Note: the PDK is modified. The flow below ran on ASAP7 with modified .lib files, in which the cells' delays, pin capacitances and power were randomly rescaled. The results are therefore not those of the original ASAP7. The other PDK files (.lef, .gds, wire RC) are unchanged.

===== src/rtl/eight_bit_piso_serializer.sv =====
`default_nettype none
// ============================================================================
//  Module      : eight_bit_piso_serializer
//  Description : Parallel-in, serial-out serializer. A word offered with
//                load_valid is taken when load_ready is high and is driven
//                out one bit per clock on shift_out, qualified by
//                shift_valid. done pulses together with the last bit. A new
//                word may be taken on the last-bit edge, so consecutive
//                words stream with no idle gap.
//  Ports       : clk         - clock, rising edge
//                rst         - synchronous active-high reset
//                load_valid  - load_data is presented this cycle
//                load_data   - parallel word, sampled only on accept
//                load_ready  - a word can be taken this cycle (combinational)
//                shift_out   - serial data bit (registered)
//                shift_valid - shift_out carries a frame bit (registered)
//                done        - pulse coincident with the last bit (registered)
//  Revision    : 1.0 - initial release
// ============================================================================
module eight_bit_piso_serializer #(
    parameter int WIDTH     = 8,
    parameter bit MSB_FIRST = 1'b1
) (
    input  logic             clk,
    input  logic             rst,
    input  logic             load_valid,
    input  logic [WIDTH-1:0] load_data,
    output logic             load_ready,
    output logic             shift_out,
    output logic             shift_valid,
    output logic             done
);

    localparam int                 c_cnt_w  = $clog2(WIDTH);
    localparam logic [c_cnt_w-1:0] c_last   = c_cnt_w'(WIDTH - 1);
    localparam logic [c_cnt_w-1:0] c_cnt_one = c_cnt_w'(1);

    typedef enum logic [0:0] {
        ST_IDLE  = 1'b0,
        ST_SHIFT = 1'b1
    } state_t;

    state_t             r_state;
    logic [WIDTH-1:0]   r_sreg;
    logic [c_cnt_w-1:0] r_cnt;
    logic               r_shift_out;
    logic               r_shift_valid;
    logic               r_done;

    state_t             w_state_nxt;
    logic [WIDTH-1:0]   w_sreg_nxt;
    logic [c_cnt_w-1:0] w_cnt_nxt;
    logic               w_accept;
    logic               w_out_bit_nxt;

    // Ready in IDLE and on the last bit of a frame, so the next word can be
    // taken on the closing edge without a bubble. In IDLE r_cnt is 0, which
    // never equals c_last because WIDTH is at least 2.
    assign load_ready = !rst && ((r_state == ST_IDLE) || (r_cnt == c_last));
    assign w_accept   = load_valid && load_ready;

    always_comb begin
        w_state_nxt = r_state;
        w_sreg_nxt  = r_sreg;
        w_cnt_nxt   = r_cnt;
        case (r_state)
            ST_IDLE: begin
                if (w_accept) begin
                    w_state_nxt = ST_SHIFT;
                    w_sreg_nxt  = load_data;
                    w_cnt_nxt   = '0;
                end
            end
            ST_SHIFT: begin
                if (r_cnt == c_last) begin
                    if (w_accept) begin
                        w_sreg_nxt = load_data;
                        w_cnt_nxt  = '0;
                    end else begin
                        w_state_nxt = ST_IDLE;
                        w_sreg_nxt  = '0;
                        w_cnt_nxt   = '0;
                    end
                end else begin
                    // Shift toward the output end, filling with zeros.
                    if (MSB_FIRST) begin
                        w_sreg_nxt = {r_sreg[WIDTH-2:0], 1'b0};
                    end else begin
                        w_sreg_nxt = {1'b0, r_sreg[WIDTH-1:1]};
                    end
                    w_cnt_nxt = r_cnt + c_cnt_one;
                end
            end
            default: begin
                w_state_nxt = ST_IDLE;
                w_sreg_nxt  = '0;
                w_cnt_nxt   = '0;
            end
        endcase
    end

    // The registered outputs are computed from the next-state values so that
    // they describe the cycle the new state belongs to.
    assign w_out_bit_nxt = MSB_FIRST ? w_sreg_nxt[WIDTH-1] : w_sreg_nxt[0];

    always_ff @(posedge clk) begin
        if (rst) begin
            r_state       <= ST_IDLE;
            r_sreg        <= '0;
            r_cnt         <= '0;
            r_shift_out   <= 1'b0;
            r_shift_valid <= 1'b0;
            r_done        <= 1'b0;
        end else begin
            r_state       <= w_state_nxt;
            r_sreg        <= w_sreg_nxt;
            r_cnt         <= w_cnt_nxt;
            r_shift_out   <= (w_state_nxt == ST_SHIFT) && w_out_bit_nxt;
            r_shift_valid <= (w_state_nxt == ST_SHIFT);
            r_done        <= (w_state_nxt == ST_SHIFT) && (w_cnt_nxt == c_last);
        end
    end

    assign shift_out   = r_shift_out;
    assign shift_valid = r_shift_valid;
    assign done        = r_done;

endmodule
`default_nettype wire


===== config.mk =====
export PLATFORM = asap7
export DESIGN_NAME = eight_bit_piso_serializer
export DESIGN_NICKNAME = d
export VERILOG_FILES = /design/src/rtl/eight_bit_piso_serializer.sv
export SDC_FILE = /design/constraint.sdc
export NUM_CORES = 1
export LEC_CHECK = 0
export BC_NLDM_LIB_FILES = /design/modified/asap7sc7p5t_AO_RVT_FF_nldm_211120.lib /design/modified/asap7sc7p5t_INVBUF_RVT_FF_nldm_220122.lib /design/modified/asap7sc7p5t_OA_RVT_FF_nldm_211120.lib /design/modified/asap7sc7p5t_SIMPLE_RVT_FF_nldm_211120.lib /design/modified/asap7sc7p5t_SEQ_RVT_FF_nldm_220123.lib
export BUFFER_PORTS_ARGS = -buffer_cell BUFx2_ASAP7_75t_R
export CAP_MARGIN = 10
export CORE_MARGIN = 1.2
export CORE_UTILIZATION = 30
export CORNER = BC
export DETAILED_ROUTE_END_ITERATION = 7
export GPL_TIMING_DRIVEN = 0
export SYNTH_ARGS = -nofsm -noshare
export SYNTH_HDL_FRONTEND = slang
export SYNTH_SLANG_ARGS = --single-unit

===== constraint.sdc =====
# times in ps, capacitances in fF
create_clock -name clk -period 210 [get_ports clk]
set_clock_uncertainty 20 [all_clocks]
set_input_delay 42 -clock clk [delete_from_list [all_inputs] [get_ports clk]]
set_output_delay 42 -clock clk [all_outputs]
set_load 1 [all_outputs]

===== asap7_excerpts/config.mk =====
# From asap7/config.mk (excerpt)
# A value set with ?= is a default, which the design's own settings replace.
export DONT_USE_CELLS          = *x1p*_ASAP7* *xp*_ASAP7*
export DONT_USE_CELLS          += SDF* ICG*
export PLACE_DENSITY ?= 0.60
export MIN_ROUTING_LAYER       ?= M2
export MIN_CLK_ROUTING_LAYER   ?= M4
export MAX_ROUTING_LAYER       ?= M7

===== asap7_excerpts/tech.lef =====
# From asap7/lef/asap7_tech_1x_201209.lef (excerpt)
LAYER M1
  TYPE ROUTING ;
  DIRECTION VERTICAL ;
  PITCH 0.036 ;
  WIDTH 0.018 ;
END M1
LAYER M2
  TYPE ROUTING ;
  DIRECTION HORIZONTAL ;
  WIDTH 0.018 ;
  PITCH 0.045 0.036 ;
END M2
LAYER M3
  TYPE ROUTING ;
  DIRECTION VERTICAL ;
  PITCH 0.036 ;
  WIDTH 0.018 ;
END M3
LAYER M4
  TYPE ROUTING ;
  DIRECTION HORIZONTAL ;
  PITCH 0.048 ;
  WIDTH 0.024 ;
END M4
LAYER M5
  TYPE ROUTING ;
  DIRECTION VERTICAL ;
  PITCH 0.048 ;
  WIDTH 0.024 ;
END M5
LAYER M6
  TYPE ROUTING ;
  DIRECTION HORIZONTAL ;
  PITCH 0.064 ;
  WIDTH 0.032 ;
END M6
LAYER M7
  TYPE ROUTING ;
  DIRECTION VERTICAL ;
  PITCH 0.064 ;
  WIDTH 0.032 ;
  TYPE ROUTING ;
  DIRECTION VERTICAL ;
END M7
# From asap7/lef/asap7sc7p5t_28_R_1x_220121a.lef (excerpt)
SITE asap7sc7p5t
  CLASS CORE ;
  SIZE 0.054 BY 0.270 ;
END asap7sc7p5t

===== asap7_excerpts/setRC.tcl =====
# From asap7/setRC.tcl (excerpt)
# Resistance in kohm and capacitance in fF, per um of wire. Final timing uses extracted values instead.
set_layer_rc -layer M2 -resistance 4.62311E-02 -capacitance 1.84542E-01
set_layer_rc -layer M3 -resistance 3.63251E-02 -capacitance 1.53955E-01
set_layer_rc -layer M4 -resistance 2.03083E-02 -capacitance 1.89434E-01
set_layer_rc -layer M5 -resistance 1.93005E-02 -capacitance 1.71593E-01
set_layer_rc -layer M6 -resistance 1.18619E-02 -capacitance 1.76146E-01
set_layer_rc -layer M7 -resistance 1.25311E-02 -capacitance 1.47030E-01
set_wire_rc -signal -resistance 3.23151E-02 -capacitance 1.73323E-01
set_wire_rc -clock -resistance 5.13971E-02 -capacitance 1.44549E-01

===== asap7_excerpts/modified/cells.lib =====
/* modified .lib (not the original values) */
/* An excerpt, not the whole library; the values are the modified ones that the flow read. Cells:
   for some kinds of gate, the type with the most total area after synthesis. Some cells of the
   worst setup path after synthesis are included. Delay tables are given for some arcs of that path,
   cut to the rows and columns near its slews and loads. The other tables are samples, cut to their
   first index points. Units and nominal conditions, the same in each file, are given once.
   Everything else is left out. */
/* /design/modified/asap7sc7p5t_AO_RVT_FF_nldm_211120.lib (modified) */
library (asap7sc7p5t_AO_RVT_FF_nldm_211120) {
  delay_model : table_lookup;
  capacitive_load_unit (1,ff);
  leakage_power_unit : "1pW";
  time_unit : "1ps";
  voltage_unit : "1V";
  input_threshold_pct_fall : 50;
  input_threshold_pct_rise : 50;
  nom_voltage : 0.77;
  output_threshold_pct_fall : 50;
  output_threshold_pct_rise : 50;
  slew_lower_threshold_pct_fall : 10;
  slew_lower_threshold_pct_rise : 10;
  slew_upper_threshold_pct_fall : 90;
  slew_upper_threshold_pct_rise : 90;
  lu_table_template (delay_template_7x7_x1) {
    variable_1 : input_net_transition;
    variable_2 : total_output_net_capacitance;
  }
  cell (AOI21x1_ASAP7_75t_R) {
    area : 0.11664;
    leakage_power () {
      value : 41.2042;
    }
    pin (Y) {
      direction : output;
      function : "(!A1 * !B) + (!A2 * !B)";
      timing () {
        related_pin : "A1";
        timing_sense : negative_unate;
        timing_type : combinational;
        cell_rise (delay_template_7x7_x1) {
          index_1 ("5, 10");
          index_2 ("0.36, 0.72");
          values ( \
            "6.50527, 7.63476", \
            "7.5301, 8.78575" \
          );
        }
      }
    }
    pin (A1) {
      direction : input;
      capacitance : 1.10341;
    }
    pin (A2) {
      direction : input;
      capacitance : 0.969895;
    }
    pin (B) {
      direction : input;
      capacitance : 1.10504;
    }
  }
}
/* /design/modified/asap7sc7p5t_INVBUF_RVT_FF_nldm_220122.lib (modified) */
library (asap7sc7p5t_INVBUF_RVT_FF_nldm_211120) {
  lu_table_template (delay_template_7x7_x1) {
    variable_1 : input_net_transition;
    variable_2 : total_output_net_capacitance;
  }
  cell (BUFx12f_ASAP7_75t_R) {
    area : 0.26244;
    leakage_power () {
      value : 297.46;
    }
    pin (Y) {
      direction : output;
      function : "A";
      timing () {
        related_pin : "A";
        timing_sense : positive_unate;
        timing_type : combinational;
        cell_fall (delay_template_7x7_x1) {
          index_1 ("5, 10, 20");
          index_2 ("11.52, 23.04, 46.08");
          values ( \
            "11.8991, 14.3765, 18.8086", \
            "13.2625, 15.7587, 20.1619", \
            "15.8324, 18.3434, 22.7586" \
          );
        }
      }
    }
    pin (A) {
      direction : input;
      capacitance : 3.59041;
    }
  }
  cell (BUFx6f_ASAP7_75t_R) {
    area : 0.1458;
    pin (Y) {
      direction : output;
      function : "A";
      timing () {
        related_pin : "A";
        timing_sense : positive_unate;
        timing_type : combinational;
        cell_fall (delay_template_7x7_x1) {
          index_1 ("10, 20");
          index_2 ("5.76, 11.52");
          values ( \
            "12.7365, 15.0832", \
            "15.372, 17.6758" \
          );
        }
      }
    }
    pin (A) {
      direction : input;
      capacitance : 1.83976;
    }
  }
  cell (INVx1_ASAP7_75t_R) {
    area : 0.04374;
    leakage_power () {
      value : 13.0465;
    }
    pin (Y) {
      direction : output;
      function : "!A";
      timing () {
        related_pin : "A";
        timing_sense : negative_unate;
        timing_type : combinational;
        cell_rise (delay_template_7x7_x1) {
          index_1 ("5, 10, 20");
          index_2 ("0.72, 1.44, 2.88");
          values ( \
            "5.71435, 7.88715, 12.1418", \
            "7.34051, 9.73738, 13.9729", \
            "9.64184, 12.8256, 17.8425" \
          );
        }
      }
    }
    pin (A) {
      direction : input;
      capacitance : 0.622182;
    }
  }
}
/* /design/modified/asap7sc7p5t_OA_RVT_FF_nldm_211120.lib (modified) */
library (asap7sc7p5t_OA_RVT_FF_nldm_211120) {
  lu_table_template (delay_template_7x7_x1) {
    variable_1 : input_net_transition;
    variable_2 : total_output_net_capacitance;
  }
  power_lut_template (power_template_7x7_x1) {
    variable_1 : input_transition_time;
    variable_2 : total_output_net_capacitance;
  }
  cell (OAI22x1_ASAP7_75t_R) {
    area : 0.1458;
    leakage_power () {
      value : 72.0468;
    }
    pin (Y) {
      direction : output;
      function : "(!A1 * !A2) + (!B1 * !B2)";
      timing () {
        related_pin : "A1";
        timing_sense : negative_unate;
        timing_type : combinational;
        cell_rise (delay_template_7x7_x1) {
          index_1 ("5, 10, 20");
          index_2 ("0.72, 1.44, 2.88");
          values ( \
            "10.6772, 13.5301, 19.0316", \
            "12.2539, 15.0985, 20.6675", \
            "14.5619, 17.9244, 23.9391" \
          );
        }
      }
      internal_power () {
        related_pin : "B2";
        when : "(!A1 * A2 * !B1)";
        rise_power (power_template_7x7_x1) {
          index_1 ("5, 10");
          index_2 ("0.72, 1.44");
          values ( \
            "0.453683, 0.454887", \
            "0.445909, 0.44628" \
          );
        }
      }
    }
    pin (A1) {
      direction : input;
      capacitance : 1.35333;
    }
    pin (A2) {
      direction : input;
      capacitance : 1.50876;
    }
    pin (B1) {
      direction : input;
      capacitance : 1.24796;
    }
    pin (B2) {
      direction : input;
      capacitance : 1.41166;
    }
  }
}
/* /design/modified/asap7sc7p5t_SIMPLE_RVT_FF_nldm_211120.lib (modified) */
library (asap7sc7p5t_SIMPLE_RVT_FF_nldm_250407) {
  lu_table_template (delay_template_7x7) {
    variable_1 : input_net_transition;
    variable_2 : total_output_net_capacitance;
  }
  power_lut_template (power_template_7x7) {
    variable_1 : input_transition_time;
    variable_2 : total_output_net_capacitance;
  }
  cell (AND2x2_ASAP7_75t_R) {
    area : 0.08748;
    pin (Y) {
      direction : output;
      function : "(A * B)";
      timing () {
        related_pin : "B";
        timing_sense : positive_unate;
        timing_type : combinational;
        cell_fall (delay_template_7x7) {
          index_1 ("5, 10, 20");
          index_2 ("1.44, 2.88");
          values ( \
            "14.0687, 16.3343", \
            "15.7272, 17.993", \
            "18.9573, 21.2077" \
          );
        }
      }
    }
    pin (A) {
      direction : input;
      capacitance : 0.627735;
    }
    pin (B) {
      direction : input;
      capacitance : 0.640482;
    }
  }
  cell (AND3x1_ASAP7_75t_R) {
    area : 0.08748;
    cell_leakage_power : 42.5583;
    leakage_power () {
      value : 42.5583;
    }
    pin (Y) {
      direction : output;
      function : "(A * B * C)";
      internal_power () {
        related_pin : "C";
        rise_power (power_template_7x7) {
          index_1 ("5, 10");
          index_2 ("0.72, 1.44, 2.88");
          values ( \
            "0.322291, 0.331044, 0.341605", \
            "0.312788, 0.321446, 0.33204" \
          );
        }
      }
    }
    pin (A) {
      direction : input;
      capacitance : 0.725187;
    }
    pin (B) {
      direction : input;
      capacitance : 0.679816;
    }
    pin (C) {
      direction : input;
      capacitance : 0.716413;
    }
  }
  cell (NAND2x2_ASAP7_75t_R) {
    area : 0.1458;
    cell_leakage_power : 61.3397;
    leakage_power () {
      value : 61.3397;
    }
    pin (Y) {
      direction : output;
      function : "(!A) + (!B)";
      timing () {
        related_pin : "A";
        timing_sense : negative_unate;
        timing_type : combinational;
        cell_rise (delay_template_7x7) {
          index_1 ("5, 10, 20");
          index_2 ("1.44, 2.88");
          values ( \
            "9.39672, 11.8582", \
            "11.4053, 13.8818", \
            "14.9147, 17.879" \
          );
        }
      }
    }
    pin (A) {
      direction : input;
      capacitance : 2.39296;
    }
    pin (B) {
      direction : input;
      capacitance : 2.53281;
    }
  }
  cell (NOR2x1_ASAP7_75t_R) {
    area : 0.08748;
    cell_leakage_power : 23.3952;
    leakage_power () {
      value : 23.3952;
    }
    pin (Y) {
      direction : output;
      function : "(!A * !B)";
    }
    pin (A) {
      direction : input;
      capacitance : 1.11123;
    }
    pin (B) {
      direction : input;
      capacitance : 1.12627;
    }
  }
  cell (NOR3x1_ASAP7_75t_R) {
    area : 0.16038;
    pin (Y) {
      direction : output;
      function : "(!A * !B * !C)";
      timing () {
        related_pin : "B";
        timing_sense : negative_unate;
        timing_type : combinational;
        cell_fall (delay_template_7x7) {
          index_1 ("10, 20, 40");
          index_2 ("0.72, 1.44, 2.88");
          values ( \
            "11.8212, 14.0039, 18.2191", \
            "14.894, 17.4806, 21.9248", \
            "19.1348, 22.4285, 28.2018" \
          );
        }
      }
    }
    pin (A) {
      direction : input;
      capacitance : 1.46393;
    }
    pin (B) {
      direction : input;
      capacitance : 1.42442;
    }
    pin (C) {
      direction : input;
      capacitance : 1.38434;
    }
  }
  cell (OR2x2_ASAP7_75t_R) {
    area : 0.08748;
    pin (Y) {
      direction : output;
      function : "(A) + (B)";
      timing () {
        related_pin : "B";
        timing_sense : positive_unate;
        timing_type : combinational;
        cell_fall (delay_template_7x7) {
          index_1 ("20, 40");
          index_2 ("1.44, 2.88, 5.76");
          values ( \
            "31.1174, 34.7742, 40.9377", \
            "38.0337, 41.8239, 48.1005" \
          );
        }
      }
    }
    pin (A) {
      direction : input;
      capacitance : 0.556895;
    }
    pin (B) {
      direction : input;
      capacitance : 0.554881;
    }
  }
  cell (OR4x1_ASAP7_75t_R) {
    area : 0.10206;
    cell_leakage_power : 51.2176;
    leakage_power () {
      value : 51.2176;
    }
    pin (Y) {
      direction : output;
      function : "(A) + (B) + (C) + (D)";
    }
    pin (A) {
      direction : input;
      capacitance : 0.637222;
    }
    pin (B) {
      direction : input;
      capacitance : 0.595236;
    }
    pin (C) {
      direction : input;
      capacitance : 0.593964;
    }
    pin (D) {
      direction : input;
      capacitance : 0.61153;
    }
  }
}
/* /design/modified/asap7sc7p5t_SEQ_RVT_FF_nldm_220123.lib (modified) */
library (asap7sc7p5t_SEQ_RVT_FF_nldm_220123) {
  lu_table_template (delay_template_7x7) {
    variable_1 : input_net_transition;
    variable_2 : total_output_net_capacitance;
  }
  power_lut_template (passive_power_template_7x1) {
    variable_1 : input_transition_time;
  }
  cell (DFFHQNx1_ASAP7_75t_R) {
    area : 0.2916;
    leakage_power () {
      value : 73.842;
    }
    pin (QN) {
      direction : output;
      function : "IQN";
      timing () {
        related_pin : "CLK";
        timing_sense : non_unate;
        timing_type : rising_edge;
        cell_rise (delay_template_7x7) {
          index_1 ("5, 10");
          index_2 ("5.76, 11.52, 23.04");
          values ( \
            "40.8031, 53.4102, 77.4311", \
            "42.0353, 54.6528, 78.6646" \
          );
        }
      }
    }
    pin (CLK) {
      direction : input;
      capacitance : 0.704713;
      internal_power () {
        when : "(!D * !QN)";
        fall_power (passive_power_template_7x1) {
          index_1 ("5, 10, 20");
          values ( \
            "0.664244, 0.658882, 0.65411" \
          );
        }
      }
    }
    pin (D) {
      direction : input;
      capacitance : 0.838823;
    }
    ff (IQN,IQNN) {
      clocked_on : "CLK";
      next_state : "!D";
    }
  }
}

# results with the modified .lib
After elaboration in Yosys (flattened, before gate mapping). Index checks and enable logic that the tools add are counted.

Reduce and logical (&&, ||, !) cells: 6. Bitwise gates (word level): 1. Equality and inequality tests: 3. Add/sub/neg operators: 1. Muxes and demuxes: 10.

Operator list (count): $mux 8 (3); $pmux 8 s2 (1); $eq 3x3->1 const B (2); $mux 3 (2); $pmux 3 s2 (1); $logic_and 1x1->1 (4); $add 3x1->3 const B (1); $mux 1 (2); $ne 2x2->1 const B (1); $pmux 1 s2 (1); $logic_not 1->1 (1); $logic_or 1x1->1 (1); $not 1->1 (1).

Output and inout bits: 4. Register bits: 14. Input bits: 11. Word-level logic and storage cells: 27.

Longest topological paths before layout.
Depth after elaboration: 8. Gate-level depth with buffers: 6. Gate-level depth less buffers: 4.

Worst setup path before layout. No wires, ideal clock.

Kind: reg-to-output. Start point: register r_cnt[0]. End point: output port load_ready. Arrival: 133.9 ps. Buffers on the path: 2. Slack: 14.1 ps. Stages on the path, launching flop included: 6. Cells stage by stage: DFFHQNx1 -> NOR3x1 -> OR2x2 -> BUFx6f -> BUFx12f -> AND2x2.

Longest elaborated chain between the ends: 3.

RTL lines: from (decl) (RTL line 45) `logic [c_cnt_w-1:0] r_cnt;`; from (signal assigned) (RTL line 117) `r_cnt <= w_cnt_nxt;`; $eq 3x3->1 (RTL line 59) `assign load_ready = !rst && ((r_state == ST_IDLE) || (r_cnt == c_last));`; $logic_or 1x1->1 (RTL line 59); $logic_and 1x1->1 (RTL line 59); to (decl) (RTL line 28) `output logic load_ready,`.

No other way between the ends.

Worst setup path after layout.
Start point: register r_cnt[1]. End point: output port load_ready.

Same word-level chain as after synthesis.

Cells and area after synthesis, for the excerpt's cell types.
Instances and area: DFFHQNx1 (count 13, area of all instances 3.791 um^2); OAI22x1 (count 6, area of all instances 0.875 um^2); AND3x1 (count 7, area of all instances 0.612 um^2); AOI21x1 (count 3, area of all instances 0.350 um^2); INVx1 (count 8, area of all instances 0.350 um^2); BUFx12f (count 1, area of all instances 0.262 um^2); NOR2x1 (count 3, area of all instances 0.262 um^2); OR4x1 (count 2, area of all instances 0.204 um^2); AND2x2 (count 2, area of all instances 0.175 um^2); NOR3x1 (count 1, area of all instances 0.160 um^2); BUFx6f (count 1, area of all instances 0.146 um^2); NAND2x2 (count 1, area of all instances 0.146 um^2); OR2x2 (count 1, area of all instances 0.087 um^2); other types (7) (count 16, area of all instances 1.560 um^2); total (count 65, area of all instances 8.981 um^2).

Cell delays on the worst setup path before layout. No wires, ideal clock.

Kind: reg-to-output. Launch clock arrival: 0.0 ps.

Arc by arc: DFFHQNx1 (arc CLK to QN, edges rise to rise, slew at the input 0.0 ps, fanout 6, output load 5.91 fF, arc delay 39.9 ps); NOR3x1 (arc B to Y, edges rise to fall, slew at the input 33.8 ps, fanout 2, output load 1.01 fF, arc delay 19.1 ps); OR2x2 (arc B to Y, edges fall to fall, slew at the input 21.6 ps, fanout 1, output load 1.83 fF, arc delay 32.7 ps); BUFx6f (arc A to Y, edges fall to fall, slew at the input 14.0 ps, fanout 7, output load 7.80 fF, arc delay 14.6 ps); BUFx12f (arc A to Y, edges fall to fall, slew at the input 8.6 ps, fanout 10, output load 12.48 fF, arc delay 13.1 ps); AND2x2 (arc B to Y, edges fall to fall, slew at the input 8.4 ps, fanout 1, output load 1.00 fF, arc delay 14.5 ps).

Arrival: 133.9 ps. Required time: 148.0 ps. Slack: 14.1 ps.

# results with the modified .lib
==> impl_results.md <==
- Largest net degree at the start of global routing: 11
- Max FO, Critical Path: 2
- Seq/Total Area, Yosys: 0.4221
- Placed cells: 117
- Post-synthesis cell type count: 20
- Share of post-route cells with drive strength above 1: 0.4432
- DRT antenna net count: 0
- Post-Syn Instances: 65
- WHS: 5.511 ps
- Min setup slack post-route: 0.2715 ps
- Final core utilization: 0.4237
- Slowest CP cell: DFFHQNx2
- Routed vias/inst: 5.167
- First-pass GRT wire length: 281 um
- Worst-Margin Slew: 59.01 ps
- Worst rel slew slack: 0.8156
- RSZ-0062 raised after global routing: true
- Diode count: 0
- Core area: 27.70 um2
- Mapped Nets: 76
- Post-route minimum period: 209.7 ps
- CP peak stage delay: 36 ps
- Fillers: 152
- Synth Register Bits: 13
- GRT Total Usage: 0.03891
- I/O pin total: 15
- Pleak: 0.003774 uW
- XOR/XNOR Fraction of Synth Area: 0
- Die Y: 7.871 um
- Adder-Cell Fraction of Synth Area: 0
- Status: completed
- Via Count: 651
- PwrDens: 16060 nW/um2
- Full die area: 61.95 um2
- Drt pass-1 iters: 2
- Hold WC Path Type: in -> reg
- FP Rows: 19
- Final hold violations: 0
- Final WL: 164 um
- Final setup viols: 0
- Area grow syn2layout: 30.69%
- Simple-Gate Fraction of Synth Area: 0.2029
- Remaining global-route overflow: 0
- Post-synthesis compound-gate area fraction: 0.2825
- Max clock buf depth: 2
- Dpl ws: -3.471 ps
- TritonCTS clock tree: built
- Synthesized area per cell: 0.1382 um2
- Arrival time worst endpoint: 148 ps
- Routed len/inst: 1.302 um
- PortBufs: 14
- Startpoint Class: flip-flop
- Footprint of the multi-input gates: 4.418 um2
- Register area: 3.820 um2
- Slew Limit Fails: 0
- CTS H-tree lvls: 1
- Nets: 100
- Crit path buf inv count: 2
- Dpl hpwl: 114.6 um
- Final Non-Filler Cells: 126
- Critical path's top delay family: simple AND/OR/NAND/NOR gates
- Crit. End Element: output pin
- Residual DRC: 0
- Num CTS Buffers: 3
- Critical path class: reg -> out
- Worst EP required: 148 ps
- Reg clk slew, reported paths: 18 ps
- Initial Utilization: 0.3242
- Max Clk Rate: 4768 MHz
- Clk sinks: 13
- Tcrit/Tclk final: 0.9987
- CTS Hold Bufs: 0
- Gp weighted congestion: 0.4565
- Die X: 7.871 um
- Root buffer cell: BUFx2
- Vias in the first global route: 677
- Max cap viols: 0
- Synth Warn #: 1
- Largest family of logic cells by synthesized area: compound AO/OA/AOI/OAI gates
- Worst-path cell chain: NOR3x1 > OR2x2 > BUFx6f > AND2x4 > BUFx3
- R2R setup slack: 10 ps
- Peak supply drop: 0.005267 V
- Clock Latency Late Sink: 28 ps
- Synthesized area: 8.981 um2
- DR iter-0 viols: 30
cell families after synthesis:
logic type             Yosys count
AO/OA/AOI/OAI                   22
AND/OR/NAND/NOR                 19
flip-flops                      13
buffers and inverters           11
final timing paths:
path              startpoint          end  cells after the start
setup / recovery    r_cnt[1]   load_ready                      5
setup reg to reg    r_cnt[0]    r_sreg[5]                      7
hold / removal           rst  shift_valid                      2
hold reg to reg     r_cnt[2]     r_cnt[2]                      3
registers in the layout, indices dropped and copies added, names as in the netlist:
signal,cells
done,1
r_cnt,3
r_sreg,7
shift_out,1
shift_valid,1
per-stage QoR:
| stage | power [uW] | TNS, ps | area, um2 |
|---|---|---|---|
| after floorplan | 123.6 | 0 | 8.981 |
| after global placement | 132.2 | -4.256 | 11.11 |
| after detailed placement | 132.4 | -3.471 | 11.11 |
| after CTS | 190.1 | -2.170 | 11.82 |
| after global routing | 196.0 | -5.636 | 11.74 |
| final | 188.5 | 0 | 11.74 |
cells in the final DEF, fill, tap and decap left out, drive strengths merged, types with 3 or more instances in the layout:
cell / count
AND3: 7
DFFHQN: 13
AO21: 3
BUF: 25
AOI21: 3
OA21: 8
OAI22: 6
INV: 9
NOR2: 3
metal layers:
layer,up-vias,track usage,wire length [um]
M2,343,0.07866,63
M7,-,0,0
M3,22,0.06499,74
M4,14,0.01309,7
M6,0,0,0
M1,272,-,-
M5,0,0.03814,19
cells in the mapped netlist (all sizes together):
library cell | instances | area [um2]
AND2 | 2 | 0.1750
AND3 | 7 | 0.6124
AO21 | 3 | 0.2624
AO32 | 1 | 0.1166
AOI21 | 3 | 0.3499
BUF | 3 | 0.4811
DFFHQN | 13 | 3.791
INV | 8 | 0.3499
NAND2 | 2 | 0.2333
NOR2 | 3 | 0.2624
NOR3 | 1 | 0.1604
OA21 | 8 | 0.8165
OAI21 | 1 | 0.1166
OAI22 | 6 | 0.8748
OR2 | 1 | 0.08748
OR3 | 1 | 0.08748
OR4 | 2 | 0.2041
final cells by class:
class / instances / area share
Buffer: 2 / 0.01863
Clock buffer: 3 / 0.01863
Clock inverter: 1 / 0.003727
Inverter: 8 / 0.02981
Multi-Input combinational cell: 41 / 0.3764
Sequential cell: 13 / 0.3255
Tap cell: 38 / 0.09441
Timing Repair Buffer: 20 / 0.1329
timing repair:
action / CTS / global route
setup buffers: 7 / 0
gates resized for setup: 4 / 0
pin swaps: 1 / 1
endpoints found under the setup margin: 1 / 7
hold endpoints to repair: 0 / 0
power by group:
group,switching [uW],internal [uW],total [uW]
Sequential,4.89,89.9,94.8
Clock,39.1,18.4,57.5
Combinational,19.3,16.9,36.2
Total,63.3,125,189
No activity file was read; power rests on OpenSTA's default activity.
